**src/rtl/top_memoryaccess_pkg.sv**
```systemverilog
// ----------------------------------------------------------------------------
// top_memoryaccess_pkg
// Shared constants for the RockWave memory-access stage: datapath widths,
// decoded_op bit positions, funct3 codes, FSM state type and the misalignment
// rule used when MEM_MISALIGN_TRAP_EN is defined.
// ----------------------------------------------------------------------------
package top_memoryaccess_pkg;

    localparam int XLEN  = 32;
    localparam int OPLEN = 10;

    // decoded_op field positions
    localparam int MEM_LOAD_BIT  = 0;
    localparam int MEM_STORE_BIT = 1;
    localparam int MUST_JUMP_BIT = 2;
    localparam int FUNCT3_BIT_L  = 3;
    localparam int FUNCT3_BIT_M  = 5;

    localparam logic [2:0] F3_B  = 3'b000;
    localparam logic [2:0] F3_H  = 3'b001;
    localparam logic [2:0] F3_W  = 3'b010;
    localparam logic [2:0] F3_BU = 3'b100;
    localparam logic [2:0] F3_HU = 3'b101;

    typedef enum logic {
        ST_IDLE = 1'b0,
        ST_REQ  = 1'b1
    } ma_state_t;

    // Halfword accesses need an even offset, word accesses a zero offset.
    // Loads and stores share funct3 codes for H/W, and HU is a load only.
    function automatic logic is_misaligned(input logic [2:0] funct3,
                                           input logic [1:0] off);
        logic mis;
        mis = 1'b0;
        case (funct3)
            F3_H, F3_HU: mis = off[0];
            F3_W:        mis = (off != 2'b00);
            default:     mis = 1'b0;
        endcase
        return mis;
    endfunction

endpackage

```
**src/rtl/top_memoryaccess_if.sv**
```systemverilog
// ----------------------------------------------------------------------------
// top_memoryaccess_if
// Data-memory req/ack bus.
//   dmem_req   master->slave  request, held until dmem_ack
//   dmem_we    master->slave  1 = write
//   dmem_addr  master->slave  word-aligned address
//   dmem_wdata master->slave  lane-replicated store data
//   dmem_be    master->slave  byte enables
//   dmem_rdata slave->master  read data, valid with dmem_ack
//   dmem_ack   slave->master  transfer complete
// ----------------------------------------------------------------------------
interface top_memoryaccess_if;
    import top_memoryaccess_pkg::*;

    logic            dmem_req;
    logic            dmem_we;
    logic [XLEN-1:0] dmem_addr;
    logic [XLEN-1:0] dmem_wdata;
    logic [3:0]      dmem_be;
    logic [XLEN-1:0] dmem_rdata;
    logic            dmem_ack;

    modport master (
        output dmem_req, dmem_we, dmem_addr, dmem_wdata, dmem_be,
        input  dmem_rdata, dmem_ack
    );

    modport slave (
        input  dmem_req, dmem_we, dmem_addr, dmem_wdata, dmem_be,
        output dmem_rdata, dmem_ack
    );

endinterface

```
**src/rtl/top_memoryaccess_mem_lane_align.sv**
```systemverilog
// ----------------------------------------------------------------------------
// mem_lane_align
// Combinational byte-lane handling for the memory-access stage.
//   funct3     in   access size / signedness
//   off        in   byte offset within the word (address bits [1:0])
//   store_data in   rs2 value to be stored
//   load_raw   in   word returned by the data bus
//   wdata      out  store data replicated across lanes
//   be         out  store byte enables (0 for unsupported funct3)
//   load_data  out  shifted and sign/zero-extended load result
// ----------------------------------------------------------------------------
module mem_lane_align
    import top_memoryaccess_pkg::*;
(
    input  logic [2:0]      funct3,
    input  logic [1:0]      off,
    input  logic [XLEN-1:0] store_data,
    input  logic [XLEN-1:0] load_raw,
    output logic [XLEN-1:0] wdata,
    output logic [3:0]      be,
    output logic [XLEN-1:0] load_data
);

    // Only the low halfword of the shifted word is ever consumed.
    logic [15:0] load_sh;

    assign load_sh = 16'(load_raw >> {off, 3'b000});

    always_comb begin
        wdata = store_data;
        be    = 4'b0000;
        case (funct3)
            F3_B: begin
                wdata = {4{store_data[7:0]}};
                be    = 4'b0001 << off;
            end
            F3_H: begin
                wdata = {2{store_data[15:0]}};
                // offset 3 drops the upper lane rather than wrapping
                be    = 4'b0011 << off;
            end
            F3_W: begin
                wdata = store_data;
                be    = 4'b1111;
            end
            default: begin
                wdata = store_data;
                be    = 4'b0000;
            end
        endcase
    end

    always_comb begin
        load_data = '0;
        case (funct3)
            F3_B:    load_data = {{(XLEN-8){load_sh[7]}}, load_sh[7:0]};
            F3_H:    load_data = {{(XLEN-16){load_sh[15]}}, load_sh[15:0]};
            F3_W:    load_data = load_raw;
            F3_BU:   load_data = {{(XLEN-8){1'b0}}, load_sh[7:0]};
            F3_HU:   load_data = {{(XLEN-16){1'b0}}, load_sh[15:0]};
            default: load_data = '0;
        endcase
    end

endmodule

```
**src/rtl/top_memoryaccess.sv**
```systemverilog
// ----------------------------------------------------------------------------
// top_memoryaccess
// Memory-access stage of the RockWave multi-cycle core. Issues loads/stores on
// the req/ack data bus during phase_memoryaccess, stalls the phase machine
// until the bus acknowledges, and registers writeback data and next PC.
//
// Ports
//   clk, rst_n            clock, asynchronous active-low reset
//   phase_memoryaccess    memory-access phase from the state machine
//   decoded_op_em         load/store/must-jump bits and funct3
//   jump_state_em         next PC is the jump target (alu_out_em)
//   rdsel_em              destination register
//   next_pc_em            sequential PC
//   alu_out_em            effective address or jump target
//   rs2data_em            store data
//   dmem                  data-memory bus (master modport)
//   stall_memoryaccess    combinational hold for the phase machine
//   rdsel_mw, rddata_mw   registered writeback register/data
//   next_pc_mw            registered resolved next PC
//   misalign_mw           misaligned-access flag (only with MEM_MISALIGN_TRAP_EN)
//
// Build option: define MEM_MISALIGN_TRAP_EN to suppress the bus cycle for
// misaligned halfword/word accesses and report them on misalign_mw.
//
// state   | meaning
// --------+---------------------------------------------------------------
// ST_IDLE | no bus cycle; starts one when the phase carries a memory op
// ST_REQ  | request on the bus, waiting for dmem_ack
// ----------------------------------------------------------------------------
module top_memoryaccess
    import top_memoryaccess_pkg::*;
(
    input  logic                clk,
    input  logic                rst_n,
    input  logic                phase_memoryaccess,
    input  logic [OPLEN-1:0]    decoded_op_em,
    input  logic                jump_state_em,
    input  logic [4:0]          rdsel_em,
    input  logic [XLEN-1:0]     next_pc_em,
    input  logic [XLEN-1:0]     alu_out_em,
    input  logic [XLEN-1:0]     rs2data_em,
    top_memoryaccess_if.master  dmem,
    output logic                stall_memoryaccess,
    output logic [4:0]          rdsel_mw,
    output logic [XLEN-1:0]     rddata_mw,
    output logic [XLEN-1:0]     next_pc_mw
`ifdef MEM_MISALIGN_TRAP_EN
    ,
    output logic                misalign_mw
`endif
);

    logic            is_load;
    logic            is_store;
    logic            must_jump;
    logic [2:0]      funct3;
    logic [1:0]      off;
    logic            mem_op;
    logic            misaligned;
    logic            bus_op;
    logic            capture;

    logic [XLEN-1:0] lane_wdata;
    logic [3:0]      lane_be;
    logic [XLEN-1:0] load_data;
    logic [XLEN-1:0] rddata_next;
    logic [XLEN-1:0] next_pc_next;

    ma_state_t       state;
    logic            req_q;
    logic            we_q;
    logic [XLEN-1:0] addr_q;
    logic [XLEN-1:0] wdata_q;
    logic [3:0]      be_q;

    logic            unused_op_bits;

    assign is_load   = decoded_op_em[MEM_LOAD_BIT];
    assign is_store  = decoded_op_em[MEM_STORE_BIT];
    assign must_jump = decoded_op_em[MUST_JUMP_BIT];
    assign funct3    = decoded_op_em[FUNCT3_BIT_M:FUNCT3_BIT_L];
    assign off       = alu_out_em[1:0];
    assign mem_op    = is_load | is_store;

    assign unused_op_bits = ^decoded_op_em[OPLEN-1:FUNCT3_BIT_M+1];

`ifdef MEM_MISALIGN_TRAP_EN
    assign misaligned = mem_op & is_misaligned(funct3, off);
`else
    assign misaligned = 1'b0;
`endif

    assign bus_op = mem_op & ~misaligned;

    mem_lane_align u_lane (
        .funct3     (funct3),
        .off        (off),
        .store_data (rs2data_em),
        .load_raw   (dmem.dmem_rdata),
        .wdata      (lane_wdata),
        .be         (lane_be),
        .load_data  (load_data)
    );

    // Stall is forced low while reset is held so the phase machine is
    // released at the same instant the bus request is dropped.
    always_comb begin
        stall_memoryaccess = 1'b0;
        if (rst_n) begin
            case (state)
                ST_IDLE: stall_memoryaccess = phase_memoryaccess & bus_op;
                ST_REQ:  stall_memoryaccess = ~dmem.dmem_ack;
                default: stall_memoryaccess = 1'b0;
            endcase
        end
    end

    assign capture = phase_memoryaccess & ~stall_memoryaccess;

    // Store wins when both memory bits are set; stores write back the address.
    always_comb begin
        rddata_next = alu_out_em;
        if (misaligned || is_store) begin
            rddata_next = alu_out_em;
        end else if (is_load) begin
            rddata_next = load_data;
        end else if (must_jump) begin
            rddata_next = next_pc_em;
        end
    end

    assign next_pc_next = jump_state_em ? {alu_out_em[XLEN-1:1], 1'b0} : next_pc_em;

    always_ff @(posedge clk or negedge rst_n) begin
        if (!rst_n) begin
            state   <= ST_IDLE;
            req_q   <= 1'b0;
            we_q    <= 1'b0;
            addr_q  <= '0;
            wdata_q <= '0;
            be_q    <= 4'b0000;
        end else begin
            case (state)
                ST_IDLE: begin
                    if (phase_memoryaccess && bus_op) begin
                        state   <= ST_REQ;
                        req_q   <= 1'b1;
                        we_q    <= is_store;
                        addr_q  <= {alu_out_em[XLEN-1:2], 2'b00};
                        wdata_q <= is_store ? lane_wdata : '0;
                        // loads read the whole word; lanes are picked on return
                        be_q    <= is_store ? lane_be : 4'b1111;
                    end
                end
                ST_REQ: begin
                    if (dmem.dmem_ack) begin
                        state   <= ST_IDLE;
                        req_q   <= 1'b0;
                        we_q    <= 1'b0;
                        addr_q  <= '0;
                        wdata_q <= '0;
                        be_q    <= 4'b0000;
                    end
                end
                default: begin
                    state <= ST_IDLE;
                    req_q <= 1'b0;
                end
            endcase
        end
    end

    assign dmem.dmem_req   = req_q;
    assign dmem.dmem_we    = we_q;
    assign dmem.dmem_addr  = addr_q;
    assign dmem.dmem_wdata = wdata_q;
    assign dmem.dmem_be    = be_q;

    always_ff @(posedge clk or negedge rst_n) begin
        if (!rst_n) begin
            rdsel_mw    <= 5'd0;
            rddata_mw   <= '0;
            next_pc_mw  <= '0;
`ifdef MEM_MISALIGN_TRAP_EN
            misalign_mw <= 1'b0;
`endif
        end else if (capture) begin
            rdsel_mw    <= rdsel_em;
            rddata_mw   <= rddata_next;
            next_pc_mw  <= next_pc_next;
`ifdef MEM_MISALIGN_TRAP_EN
            misalign_mw <= misaligned;
`endif
        end
    end

endmodule
```
**src/flat_wrapper.sv**
```systemverilog
// flat-port wrapper written by rule: the top's interface ports become plain ports
module top_memoryaccess_flat import top_memoryaccess_pkg::*;
  (clk, rst_n, phase_memoryaccess, decoded_op_em, jump_state_em, rdsel_em, next_pc_em, alu_out_em, rs2data_em, stall_memoryaccess, rdsel_mw, rddata_mw, next_pc_mw, dmem_dmem_req, dmem_dmem_we, dmem_dmem_addr, dmem_dmem_wdata, dmem_dmem_be, dmem_dmem_rdata, dmem_dmem_ack);
  top_memoryaccess_if dmem_i ();
  input  logic clk;
  input  logic rst_n;
  input  logic phase_memoryaccess;
  input  logic [OPLEN-1:0] decoded_op_em;
  input  logic jump_state_em;
  input  logic [4:0] rdsel_em;
  input  logic [XLEN-1:0] next_pc_em;
  input  logic [XLEN-1:0] alu_out_em;
  input  logic [XLEN-1:0] rs2data_em;
  output logic stall_memoryaccess;
  output logic [4:0] rdsel_mw;
  output logic [XLEN-1:0] rddata_mw;
  output logic [XLEN-1:0] next_pc_mw;
  output wire logic [$bits(dmem_i.dmem_req)-1:0] dmem_dmem_req;
  output wire logic [$bits(dmem_i.dmem_we)-1:0] dmem_dmem_we;
  output wire logic [$bits(dmem_i.dmem_addr)-1:0] dmem_dmem_addr;
  output wire logic [$bits(dmem_i.dmem_wdata)-1:0] dmem_dmem_wdata;
  output wire logic [$bits(dmem_i.dmem_be)-1:0] dmem_dmem_be;
  input wire logic [$bits(dmem_i.dmem_rdata)-1:0] dmem_dmem_rdata;
  input wire logic [$bits(dmem_i.dmem_ack)-1:0] dmem_dmem_ack;
  assign dmem_dmem_req = dmem_i.dmem_req;
  assign dmem_dmem_we = dmem_i.dmem_we;
  assign dmem_dmem_addr = dmem_i.dmem_addr;
  assign dmem_dmem_wdata = dmem_i.dmem_wdata;
  assign dmem_dmem_be = dmem_i.dmem_be;
  assign dmem_i.dmem_rdata = dmem_dmem_rdata;
  assign dmem_i.dmem_ack = dmem_dmem_ack;
  top_memoryaccess u_core (.clk(clk), .rst_n(rst_n), .phase_memoryaccess(phase_memoryaccess), .decoded_op_em(decoded_op_em), .jump_state_em(jump_state_em), .rdsel_em(rdsel_em), .next_pc_em(next_pc_em), .alu_out_em(alu_out_em), .rs2data_em(rs2data_em), .dmem(dmem_i), .stall_memoryaccess(stall_memoryaccess), .rdsel_mw(rdsel_mw), .rddata_mw(rddata_mw), .next_pc_mw(next_pc_mw));
endmodule
```
**config.mk**
```make
export PLATFORM = ihp-sg13g2
export DESIGN_NAME = top_memoryaccess_flat
export DESIGN_NICKNAME = d
export VERILOG_FILES = /design/src/rtl/top_memoryaccess_pkg.sv /design/src/rtl/top_memoryaccess_if.sv /design/src/rtl/top_memoryaccess_mem_lane_align.sv /design/src/rtl/top_memoryaccess.sv /design/src/flat_wrapper.sv
export SDC_FILE = /design/constraint.sdc
export NUM_CORES = 1
export LEC_CHECK = 0
export ABC_AREA = 1
export BUFFER_PORTS_ARGS = -buffer_cell sg13g2_buf_2
export CAP_MARGIN = 20
export CORE_MARGIN = 17
export CORE_UTILIZATION = 45
export DETAILED_ROUTE_END_ITERATION = 7
export GPL_TIMING_DRIVEN = 0
export PLACE_DENSITY = 0.82
export SLEW_MARGIN = 20
export SYNTH_ARGS = -nofsm -noshare
export SYNTH_HDL_FRONTEND = slang
export SYNTH_SLANG_ARGS = --single-unit
```
**constraint.sdc**
```tcl
create_clock -name clk -period 1.4 [get_ports clk]
set_input_delay 0 -clock clk [delete_from_list [all_inputs] [get_ports clk]]
set_output_delay 0 -clock clk [all_outputs]
set_load 0.005 [all_outputs]
```
==> results of run 1 <==
-- worst paths after layout --
check,endpoint,startpoint,slack [ns]
max in group asynchronous,u_core.dmem.dmem_wdata[14],rst_n,0.55
hold / removal,u_core.rddata_mw[5],dmem_dmem_rdata[5],0.01
setup reg to reg,u_core.rddata_mw[12],u_core.state,0.04
setup / recovery,u_core.rddata_mw[12],u_core.state,0.04
min in group asynchronous,u_core.rddata_mw[7],rst_n,0.22
hold reg to reg,u_core.next_pc_mw[10],u_core.next_pc_mw[10],0.29
-- layer usage --
metal / vias up / wire (um) / global-route usage / share of wire
Metal1: 4140 / - / - / -
Metal2: 4412 / 24100 / 0.3892 / 0.46
Metal3: 798 / 20630 / 0.2172 / 0.40
Metal4: 14 / 7171 / 0.03700 / 0.14
Metal5: - / 291 / 0.001885 / 0.0056
-- synthesized netlist by cell type, types with 3 or more instances --
master	n	area share
inv_4	3	0.0024
nand2b_1	18	0.012
mux2_1	28	0.038
buf_1	21	0.011
a221oi_1	7	0.0075
buf_2	12	0.0081
nand2_2	19	0.015
nor2b_1	9	0.0060
nand3_1	32	0.021
nand2_1	157	0.084
a22oi_1	52	0.042
dfrbpq_1	138	0.50
buf_8	8	0.014
nor2_2	4	0.0032
a21o_1	13	0.012
a21oi_1	39	0.026
o21ai_1	153	0.10
inv_2	6	0.0032
nor2_1	22	0.012
inv_1	128	0.052
buf_4	16	0.017
-- power by group through the flow --
stage / logic (W) / registers (W) / clock network, W
after CTS: 0.00215 / 0.00634 / 0.00487
after global routing: 0.00244 / 0.00640 / 0.00515
after global placement: 0.00176 / 0.00636 / 0
after floorplan: 0.000775 / 0.00635 / 0
after detailed placement: 0.00186 / 0.00637 / 0
final: 0.00229 / 0.00637 / 0.00499
-- logic make-up (layout without fill, tap and decap cells) --
logic type	Yosys count	in the layout	synth area share
other	1	2	0.0005375
AND/OR/NAND/NOR	265	265	0.1582
buffers and inverters	196	741	0.1125
AO/OA/AOI/OAI	264	264	0.1905
multiplexers	28	28	0.03762
flip-flops	138	138	0.5007
-- critical path: cells and delay by family, from the launching register on --
family,cells,cell delay [ns]
flip-flops,1,0.20
buffers and inverters,4,0.62
AO/OA/AOI/OAI,1,0.08
AND/OR/NAND/NOR,6,0.34
-- cells in the final DEF, fill, tap and decap left out, drive strengths merged, types with 26 or more instances in the layout --
cell         instances
buf                456
nand2              176
o21ai              153
inv                148
dfrbpq             138
dlygate4sd3        137
a22oi               52
a21oi               39
nand3               32
mux2                28
nor2                26
-- repair_timing --
action	in CTS	in global routing
setup endpoints to repair	86	100
pin swaps	1	2
endpoints found under the hold margin	134	1
hold buffers	136	1
gates resized for setup	13	23
-- registers in the layout, indices dropped and copies added (netlist names) --
name                    cells
u_core.rdsel_mw             5
u_core.dmem.dmem_wdata     32
u_core.state                1
u_core.next_pc_mw          32
u_core.dmem.dmem_we         1
u_core.dmem.dmem_addr      30
u_core.rddata_mw           32
u_core.dmem.dmem_req        1
u_core.dmem.dmem_be         4
-- cell type report --
class	count	area (um^2)	share of cell area
clock inverters	10	54.43	0.002658
clock buffers	49	1504	0.07346
multi-input cells	557	5236	0.2557
plain buffers	58	736.6	0.03598
repair buffers	486	5378	0.2626
inverters	138	791.1	0.03864
tie cells	2	14.52	0.0007089
flip-flops and latches	138	6760	0.3302
-- metrics by stage --
| stage | total power (W) | utilization | instance area, um^2 | hold slack, ns |
|---|---|---|---|---|
| floorplan | 0.007124 | - | 13510 | 0.05546 |
| global placement | 0.008123 | 0.5446 | 16010 | 0.1822 |
| detailed placement | 0.008229 | 0.5628 | 16540 | 0.1876 |
| CTS | 0.01336 | 0.6926 | 20360 | 0.001201 |
| global route | 0.01400 | 0.6966 | 20480 | 0.004495 |
| finish | 0.01365 | 0.6966 | 20480 | 0.01166 |
==> summary.txt, run 1 <==
CTS
  • CTS Root Cell: buf_8
  • Clock transition at the registers of the reported paths: around 0.030 ns
  • CTS Buf Count: 49
  • CTS tree: done
  • H-tree depth: 5
  • Setup Buffers After CTS: 0
  • Maximum clock insertion buffer count: 3
  • TritonCTS Sinks: 138
  • Worst skew pair latency: about 0.37 ns

Timing
  • Final setup fails: 0
  • Worst-Margin Slew: between 0.2 and 0.3 ns
  • Max-fanout violation count: 1
  • Min Tclk post-route: between 1 and 1.5 ns
  • Final hold vios: 0
  • Clk_skew: approximately 0.011 ns
  • Final Max Tran Viols: 0
  • Max Fclk: ~730 MHz
  • Worst setup margin: 0.03507 ns
  • Rel. slew slack: 0.8853
  • Final period util: 0.9750
  • Sum of negative setup slack: 0 ns

Die
  • Core area: approximately 0.03 mm^2
  • # Taps: 0
  • Top Ports: 288
  • Site row count: 45
  • Initial Util: 0.4594
  • DIE AREA: between 0.04 and 0.05 mm^2
  • Die Height: 207.2 um
  • Die width: a little over 200 um

Pwr
  • Static Leakage: 778.2 nW
  • Clock group share of total power: 0.366
  • Worst vdd ir: around 16000 uV
  • Cell Int Power: 0.01064 W
  • NetSw: 0.003004 W
  • Sequential power share: 0.467
  • Pwr/cell area: ~670 mW/mm^2
  • Power share of the combinational group: 0.167
  • Sw Share: 0.2202

Run status
  • Outcome: complete, but fails checks
  • Failing checks: max-fanout violations

GRT
  • Pin count of the biggest net entering global routing: 17
  • Overall Global Routing Usage: 0.1556
  • GR Overflow Total: 0
  • First-pass GRT wire length: approximately 73000 um
  • Initial antenna violation count: 0
  • Vias in the first global route: 9074

Setup path
  • Most frequent CP cell: nand2_2
  • Crit path cell chain: inv_1 > nand2_2 > nand2_2 > nand2_2 > nand2_2 > buf_8 > buf_8 > a21oi_1 > dlygate4sd3_1 > nand2_1 > nand2_1
  • Crit Path Max Fanout: 8
  • CP arrival: 1.61 ns
  • Critical path's slowest cell: dlygate4sd3_1
  • Worst r2r path cells: 11
  • CP required: about 1.7 ns
  • Crit-path max cell delay: roughly 0.38 ns
  • Critical Path Source Type: register
  • CP endpoint kind: register
  • Critical path class: register to register

Placement
  • Post-place setup slack: -0.7094 ns
  • Port bufs: approximately 280
  • DP Wirelength: ~34000 um
  • GPL Wtd Cong: between 0.5 and 0.6
  • Placed insts: roughly 1.2k

Layout
  • Syn-to-layout area delta: 51.62%
  • Share of layout cells above drive strength 1: 0.2914
  • Nets: around 1.6k
  • Antenna Diode Count: 0
  • Non-Filler Instances: approximately 1.4k
  • # fillers: around 1.2k

Synthesis
  • Yosys cell types: 28
  • Ys Warns: 1
  • Synth Instances: between 800 and 900
  • Synth Register Bits: ~140
  • Syn_area_per_cell: 15.14 um^2
  • Post-Syn Area: ~0.014 mm^2
  • Post-synth top flop: dfrbpq_1
  • Seq/Total Area, Yosys: 0.5007

Hold path
  • Hold path depth: 5
  • Hold Path Class: input port to register

Detailed routing
  • Vias: 9364
  • Final WL: roughly 52000 um
  • DRT Pass-1 Iters: 5
  • Post-route DRC violation count: 0
  • WL per Instance: ~36 um
  • Number of vias per cell: between 6 and 7
  • Routed Antenna Nets: 0
  • Initial DRC Count: 948

Job
  • Max cap viols: 0
(Power assumes the default switching activity.)
==> run 2, diff against run 1 <==
--- a/config.mk
+++ b/config.mk
@@ -7,12 +7,12 @@
 export LEC_CHECK = 0
 export ABC_AREA = 1
 export BUFFER_PORTS_ARGS = -buffer_cell sg13g2_buf_2
-export CAP_MARGIN = 20
+export CAP_MARGIN = 15
 export CORE_MARGIN = 17
 export CORE_UTILIZATION = 45
 export DETAILED_ROUTE_END_ITERATION = 7
 export GPL_TIMING_DRIVEN = 0
-export PLACE_DENSITY = 0.82
+export PLACE_DENSITY = 0.85
 export SLEW_MARGIN = 20
 export SYNTH_ARGS = -nofsm -noshare
 export SYNTH_HDL_FRONTEND = slang
==> constraint.sdc (replaced) <==
create_clock -name clk -period 1.2 [get_ports clk]
set_input_delay 0.06 -clock clk [delete_from_list [all_inputs] [get_ports clk]]
set_output_delay 0.06 -clock clk [all_outputs]
set_load 0.005 [all_outputs]
==> run 2 against run 1 <==
  * The run still ends with max-fanout violations unresolved
  * Critical path depth increased by 2
  * Power rose by 17%
  * Non-clock buffer count fell by 12
  * Via count is 1.9% higher
  * Register-to-register slack worse by 0.03 ns
  * Clock skew down 0.0046 ns
  * Critical endpoint is now u_core.rddata_mw[18]
  * Highest routed layer unchanged
==> summary.txt, run 2 (synthesis results as in run 1) <==
Pwr
  • Worst vdd ir: 23670 uV (was 16440 uV)
  • Static Leakage: 777.5 nW (was 778.2 nW)
  • Pwr/cell area: 781.6 mW/mm^2 (was 666.4 mW/mm^2)

Die
  • Top Ports: 288 (unchanged)
  • Die width: 207.2 um (unchanged)
  • # Taps: 0 (unchanged)
  • Site row count: 45 (unchanged)
  • Initial Util: 0.4594 (unchanged)
  • DIE AREA: 0.04295 mm^2 (unchanged)
  • Core area: 0.02939 mm^2 (unchanged)
  • Die Height: 207.2 um (unchanged)

Detailed routing
  • DRT Pass-1 Iters: 5 (unchanged)
  • Vias: 9542 (was 9364)
  • Routed Antenna Nets: 0 (unchanged)
  • WL per Instance: 36.45 um (was 36.30 um)
  • Post-route DRC violation count: 0 (unchanged)
  • Initial DRC Count: 1121 (was 948)
  • Number of vias per cell: 6.691 (was 6.512)
  • Final WL: 51980 um (was 52190 um)

GRT
  • Initial antenna violation count: 0 (unchanged)
  • Pin count of the biggest net entering global routing: 17 (unchanged)
  • Vias in the first global route: 8744 (was 9074)
  • Overall Global Routing Usage: 0.1525 (was 0.1556)
  • First-pass GRT wire length: 71450 um (was 73300 um)
  • GR Overflow Total: 0 (unchanged)

CTS
  • Worst skew pair latency: 0.37 ns (about the same)
  • CTS tree: done (unchanged)
  • CTS Root Cell: buf_8 (unchanged)
  • Maximum clock insertion buffer count: 3 (unchanged)
  • TritonCTS Sinks: 138 (unchanged)
  • Clock transition at the registers of the reported paths: 0.02 ns (was 0.03 ns)
  • CTS Buf Count: 49 (unchanged)
  • H-tree depth: 5 (unchanged)

Timing
  • Clk_skew: 0.006198 ns (was 0.01076 ns)
  • Min Tclk post-route: between 1 and 1.5 ns
  • Max Fclk: 835.4 MHz
  • Final period util: 0.9975
  • Max-fanout violation count: 1 (unchanged)
  • Final setup fails: 0 (unchanged)
  • Final hold vios: 0 (unchanged)
  • Worst-Margin Slew: 0.2736 ns (was 0.2877 ns)
  • Rel. slew slack: 0.8909 (was 0.8853)
  • RSZ-0062 raised after global routing: yes
  • Sum of negative setup slack: 0 ns (unchanged)
  • Final Max Tran Viols: 0 (unchanged)

Setup path
  • Critical Path Source Type: input port (was register)
  • Reg2reg start: u_core.state (unchanged)
  • CP arrival: 1.42 ns (was 1.61 ns)
  • Setup slack, reg-to-reg: 0.01 ns (was 0.04 ns)
  • Critical path's slowest cell: dlygate4sd3_1 (unchanged)
  • Crit-path max cell delay: 0.35 ns (was 0.38 ns)
  • Critical path class: input port to register (was register to register)
  • Crit path cell chain: dlygate4sd3_1 > buf_2 > nand2_1 > nand3_1 > nand2_1 > nor3_2 > nor2b_2 > buf_8 > buf_16 > buf_2 > nand2_2 > nand3_1 > o21ai_1 (was inv_1 > nand2_2 > nand2_2 > nand2_2 > nand2_2 > buf_8 > buf_8 > a21oi_1 > dlygate4sd3_1 > nand2_1 > nand2_1)
  • CP required: 1.42 ns (was 1.65 ns)
  • CP endpoint kind: register (unchanged)
  • Worst R2R End: u_core.dmem.dmem_wdata[22] (was u_core.rddata_mw[12])
  • Worst r2r path cells: 10 (was 11)
  • Crit Path Max Fanout: 8 (unchanged)

Layout
  • Area of the multi-input gates: 0.005233 mm^2 (was 0.005236 mm^2)
  • Nets: 1566 (was 1578)
  • Antenna Diode Count: 0 (unchanged)
  • Syn-to-layout area delta: 51.08% (was 51.62%)
  • Commonest cells after routing, fill and taps aside: buf_2 (297), nand2_1 (153), o21ai_1 (153) (was buf_2 (296), nand2_1 (154), o21ai_1 (153))
  • Sequential cell area: 0.006762 mm^2 (was 0.006760 mm^2)
  • Final core occ: 0.6941 (was 0.6966)
  • Share of layout cells above drive strength 1: 0.3015 (was 0.2914)
  • # fillers: 1257 (was 1241)
  • Commonest non-fill, non-tap cell in the layout: buf_2 (unchanged)

Hold path
  • Hold path depth: 5 (unchanged)
  • Hold Path Class: input port to register (unchanged)
  • Hold worst-path end: u_core.rddata_mw[3] (was u_core.rddata_mw[5])
  • Worst Hold Launch: dmem_dmem_rdata[3] (was dmem_dmem_rdata[5])

Run status
  • Outcome: complete, but fails checks (unchanged)
  • Failing checks: max-fanout violations (unchanged)

Placement
  • Port bufs: 275 (unchanged)
  • DP Wirelength: 34250 um (was 34340 um)
  • GPL Wtd Cong: 0.5268 (was 0.5374)

Job
  • Max cap viols: 0 (unchanged)
## run 2: changes by cell type in the layout (fill, tap and decap cells not counted), sizes merged
cell / delta
buf: +23
dlygate4sd3: -35
## run 2: final cells by class
class                      instances  share of cell area
clock buffer                      49             0.07372
timing repair buffer             475              0.2557
tie                                2           0.0007114
clock inverter                    10            0.002668
inverter                         138             0.03984
buffer                            57             0.03948
multi-input combinational        557              0.2565
sequential                       138              0.3314
## run 2: worst max-delay path: cells and delay by family
family / cells / cell delay, ns
AND/OR/NAND/NOR: 7 / 0.52
buffers and inverters: 5 / 0.75
AO/OA/AOI/OAI: 1 / 0.08
## run 2: worst max path at each step
stage	startpoint	cells past startpoint	endpoint	slack, ns
floorplan	alu_out_em[1]	11	u_core.rddata_mw[19]	0.28
CTS	u_core.state	17	u_core.state	-0.03
global placement	rst_n	8	u_core.rddata_mw[3]	-1.20
detailed placement	rst_n	16	u_core.rddata_mw[27]	-1.28
finish	dmem_dmem_rdata[7]	13	u_core.rddata_mw[18]	0.003
global route	u_core.state	12	u_core.rddata_mw[27]	-0.05
## run 2: power by group
group	total [W]	switching (W)	internal, W
Sequential	0.00744	0.000292	0.00715
Clock	0.00579	0.00181	0.00397
Combinational	0.00272	0.00138	0.00134
Total	0.0159	0.00349	0.0125
## run 2: what timing repair did
item | CTS | global route
gates resized for setup | 42 | 36
setup buffers | 20 | 11
hold buffers | 102 | 0
setup endpoints to repair | 133 | 75
hold endpoints to repair | 111 | 0
pin swaps | 2 | 9
## run 2: per-stage QoR
stage / total power (W) / instance area (um^2) / hold slack (ns) / cells / setup slack, ns
floorplan: 0.008312 / 13510 / 0.1570 / 893 / 0.2767
global placement: 0.009470 / 16010 / 0.2409 / 1168 / -1.195
detailed placement: 0.009594 / 16560 / 0.2523 / 1244 / -1.276
CTS: 0.01561 / 20100 / 0.001426 / 1420 / -0.02893
global route: 0.01638 / 20400 / 0.02538 / 1426 / -0.04851
finish: 0.01595 / 20400 / 0.01611 / 1426 / 0.003010
## run 2: metal layers
metal	vias to the layer above	global-route usage	wire length, um
Metal5	-	0.001557	497
Metal1	4102	-	-
Metal3	926	0.2086	19530
Metal2	4474	0.3963	24370
Metal4	40	0.02710	7581
==> run 3, diff against run 2 <==
--- a/config.mk
+++ b/config.mk
@@ -13,6 +13,7 @@
 export DETAILED_ROUTE_END_ITERATION = 7
 export GPL_TIMING_DRIVEN = 0
 export PLACE_DENSITY = 0.85
+export REMOVE_ABC_BUFFERS = 1
 export SLEW_MARGIN = 20
 export SYNTH_ARGS = -nofsm -noshare
 export SYNTH_HDL_FRONTEND = slang
==> run 3 against run 2 <==
  * The flow finishes with violations (max-fanout violations, negative setup slack)
  * Fmax decreased by 0.27%
  * Flip-flop and latch count unchanged
  * Final cell count down 0.56%
  * Hold slack got worse by 0.011 ns
  * Clock skew is 0.0021 ns higher
  * Routed wire length shrank 9.9%
  * Clock power decreased by 1%
  * Sequential power barely moved
  * Core utilization shrank 0.39 points
  * Critical endpoint is now u_core.rddata_mw[30]
  * Largest cell class unchanged
==> summary.txt, run 3 (synthesis results as in run 1) <==
Run status
  • Outcome: complete, but fails checks (unchanged)
  • Failing checks: max-fanout violations, negative setup slack (was max-fanout violations)

Pwr
  • Power share of the combinational group: 0.165 (was 0.171)
  • Pwr/cell area: 775.3 mW/mm^2 (was 781.6 mW/mm^2)
  • Worst vdd ir: 14150 uV (was 23670 uV)
  • Sequential power share: 0.472 (was 0.466)
  • Static Leakage: 776.4 nW (was 777.5 nW)
  • PnR Total Power: 0.01573 W (was 0.01595 W)
  • Cell Int Power: 0.01243 W (was 0.01246 W)
  • NetSw: 0.003301 W (was 0.003485 W)
  • Sw Share: 0.2098 (was 0.2185)
  • Clock group share of total power: 0.363 (about the same)

Detailed routing
  • Number of vias per cell: 6.183 (was 6.691)
  • DRT Pass-1 Iters: 5 (unchanged)
  • Final WL: 46830 um (was 51980 um)
  • Routed Antenna Nets: 0 (unchanged)
  • WL per Instance: 33.02 um (was 36.45 um)
  • Vias: 8768 (was 9542)
  • Post-route DRC violation count: 0 (unchanged)
  • Initial DRC Count: 579 (was 1121)

Setup path
  • CP required: 1.43 ns (was 1.42 ns)
  • Critical path class: register to register (was input port to register)
  • Reg2reg start: u_core.state (unchanged)
  • Crit Path Max Fanout: 8 (unchanged)
  • CP endpoint kind: register (unchanged)
  • CP arrival: 1.43 ns (was 1.42 ns)
  • Setup slack, reg-to-reg: -0.0003 ns (was 0.01 ns)
  • Worst R2R End: u_core.rddata_mw[30] (was u_core.dmem.dmem_wdata[22])
  • Worst r2r path cells: 14 (was 10)
  • Critical Path Source Type: register (was input port)

Timing
  • Final hold vios: 0 (unchanged)
  • RSZ-0062 raised after global routing: yes (unchanged)
  • Worst setup margin: -0.0002599 ns (was 0.003010 ns)
  • Rel. slew slack: 0.8533 (was 0.8909)
  • Final period util: 1.000 (was 0.9975)
  • Min Tclk post-route: 1.200 ns (was 1.197 ns)
  • Final Max Tran Viols: 0 (unchanged)
  • Final setup fails: 1 (was 0)
  • Clk_skew: 0.008294 ns (was 0.006198 ns)
  • Worst-Margin Slew: 0.3680 ns (was 0.2736 ns)
  • Max Fclk: 833.2 MHz (was 835.4 MHz)
  • Max-fanout violation count: 1 (unchanged)

Hold path
  • Hold worst-path end: u_core.rddata_mw[16] (was u_core.rddata_mw[3])
  • Hold Path Class: input port to register (unchanged)
  • Worst Hold Launch: next_pc_em[16] (was dmem_dmem_rdata[3])
  • Hold path depth: 5 (unchanged)

GRT
  • Initial antenna violation count: 0 (unchanged)
  • Overall Global Routing Usage: 0.1392 (was 0.1525)
  • GR Overflow Total: 0 (unchanged)
  • Pin count of the biggest net entering global routing: 17 (unchanged)
  • First-pass GRT wire length: 66640 um (was 71450 um)
  • Vias in the first global route: 8608 (was 8744)

CTS
  • TritonCTS Sinks: 138 (unchanged)
  • CTS tree: done (unchanged)
  • Clock transition at the registers of the reported paths: 0.03 ns (was 0.02 ns)
  • CTS Root Cell: buf_8 (unchanged)
  • CTS Buf Count: 49 (unchanged)
  • H-tree depth: 5 (unchanged)
  • Maximum clock insertion buffer count: 3 (unchanged)
  • Worst skew pair latency: 0.37 ns (about the same)

Die
  • # Taps: 0 (unchanged)
  • Site row count: 45 (unchanged)
  • Initial Util: 0.4594 (unchanged)
  • Die width: 207.2 um (unchanged)
  • Top Ports: 288 (unchanged)
  • Core area: 0.02939 mm^2 (unchanged)
  • DIE AREA: 0.04295 mm^2 (unchanged)
  • Die Height: 207.2 um (unchanged)

Layout
  • Antenna Diode Count: 0 (unchanged)
  • Commonest non-fill, non-tap cell in the layout: buf_2 (unchanged)
  • Non-Filler Instances: 1418 (was 1426)
  • Nets: 1558 (was 1566)
  • Syn-to-layout area delta: 50.23% (was 51.08%)
  • Share of layout cells above drive strength 1: 0.2955 (was 0.3015)
  • Commonest cells after routing, fill and taps aside: buf_2 (297), nand2_1 (153), o21ai_1 (153) (unchanged)

Placement
  • DP Wirelength: 32780 um (was 34250 um)
  • Port bufs: 281 (was 275)
  • Placed insts: 1224 (was 1244)
  • GPL Wtd Cong: 0.5916 (was 0.5268)

Job
  • Max cap viols: 0 (unchanged)
## run 3: power by group through the flow
stage / Combinational (W) / Clock, W / Sequential (W)
finish: 0.00260 / 0.00571 / 0.00742
global route: 0.00279 / 0.00595 / 0.00746
CTS: 0.00243 / 0.00571 / 0.00740
detailed placement: 0.00207 / 0 / 0.00743
global placement: 0.00194 / 0 / 0.00743
floorplan: 0.000788 / 0 / 0.00741
## run 3: what timing repair did
item                                   CTS  global route
hold buffers                           108             1
setup endpoints to repair              137            77
endpoints found under the hold margin  124             1
setup buffers                           12            19
pin swaps                                6             6
resized for setup                       81            32
## run 3: worst max-delay path by stage
stage	from	cells after the start	end	slack, ns
after detailed placement	rst_n	14	u_core.rddata_mw[18]	-1.10
after CTS	u_core.state	10	u_core.dmem.dmem_wdata[0]	0.0008
after floorplan	u_core.state	8	u_core.rddata_mw[0]	-1.48
after global routing	u_core.state	14	u_core.rddata_mw[30]	-0.06
final	u_core.state	14	u_core.rddata_mw[30]	-0.0003
after global placement	rst_n	6	u_core.rddata_mw[0]	-3.25
## run 3: per-layer routing
| layer | wire length [um] | part of all wire | GRT usage |
|---|---|---|---|
| Metal2 | 22320 | 0.48 | 0.3457 |
| Metal3 | 20340 | 0.43 | 0.2157 |
| Metal4 | 4109 | 0.088 | 0.01031 |
| Metal5 | 59 | 0.0013 | 0 |
## run 3: critical path, stage by stage (launching register included)
cell	delay [ns]
dfrbpq_2	0.19
buf_2	0.08
nand2b_1	0.05
nand2_2	0.06
nand2_2	0.04
nand2_2	0.06
buf_8	0.09
buf_16	0.08
buf_16	0.08
inv_16	0.03
buf_16	0.06
buf_16	0.07
buf_16	0.07
nand3_1	0.06
o21ai_1	0.05
## run 3: layout make-up
| cell class | instances | area [um^2] |
|---|---|---|
| sequential | 138 | 6762 |
| tie | 2 | 14.52 |
| fill | 1292 | 9105 |
| timing repair buffer | 524 | 5886 |
| inverter | 138 | 816.5 |
| multi-input combinational | 557 | 5251 |
| clock buffer | 49 | 1504 |
| clock inverter | 10 | 54.43 |
## run 3: stage by stage
| stage | hold slack (ns) | utilization | instance area [um^2] | setup WS, ns | TNS (ns) |
|---|---|---|---|---|---|
| floorplan | 0.1570 | - | 12780 | -1.478 | -109.17 |
| finish | 0.005248 | 0.6902 | 20290 | -0.0002599 | -0.0002599 |
| global route | 0.01105 | 0.6902 | 20290 | -0.06498 | -0.8726 |
| CTS | 0.001474 | 0.6783 | 19940 | 0.0007682 | 0 |
| global placement | 0.2419 | 0.5217 | 15330 | -3.247 | -413.07 |
| detailed placement | 0.2499 | 0.5483 | 16120 | -1.101 | -81.62 |
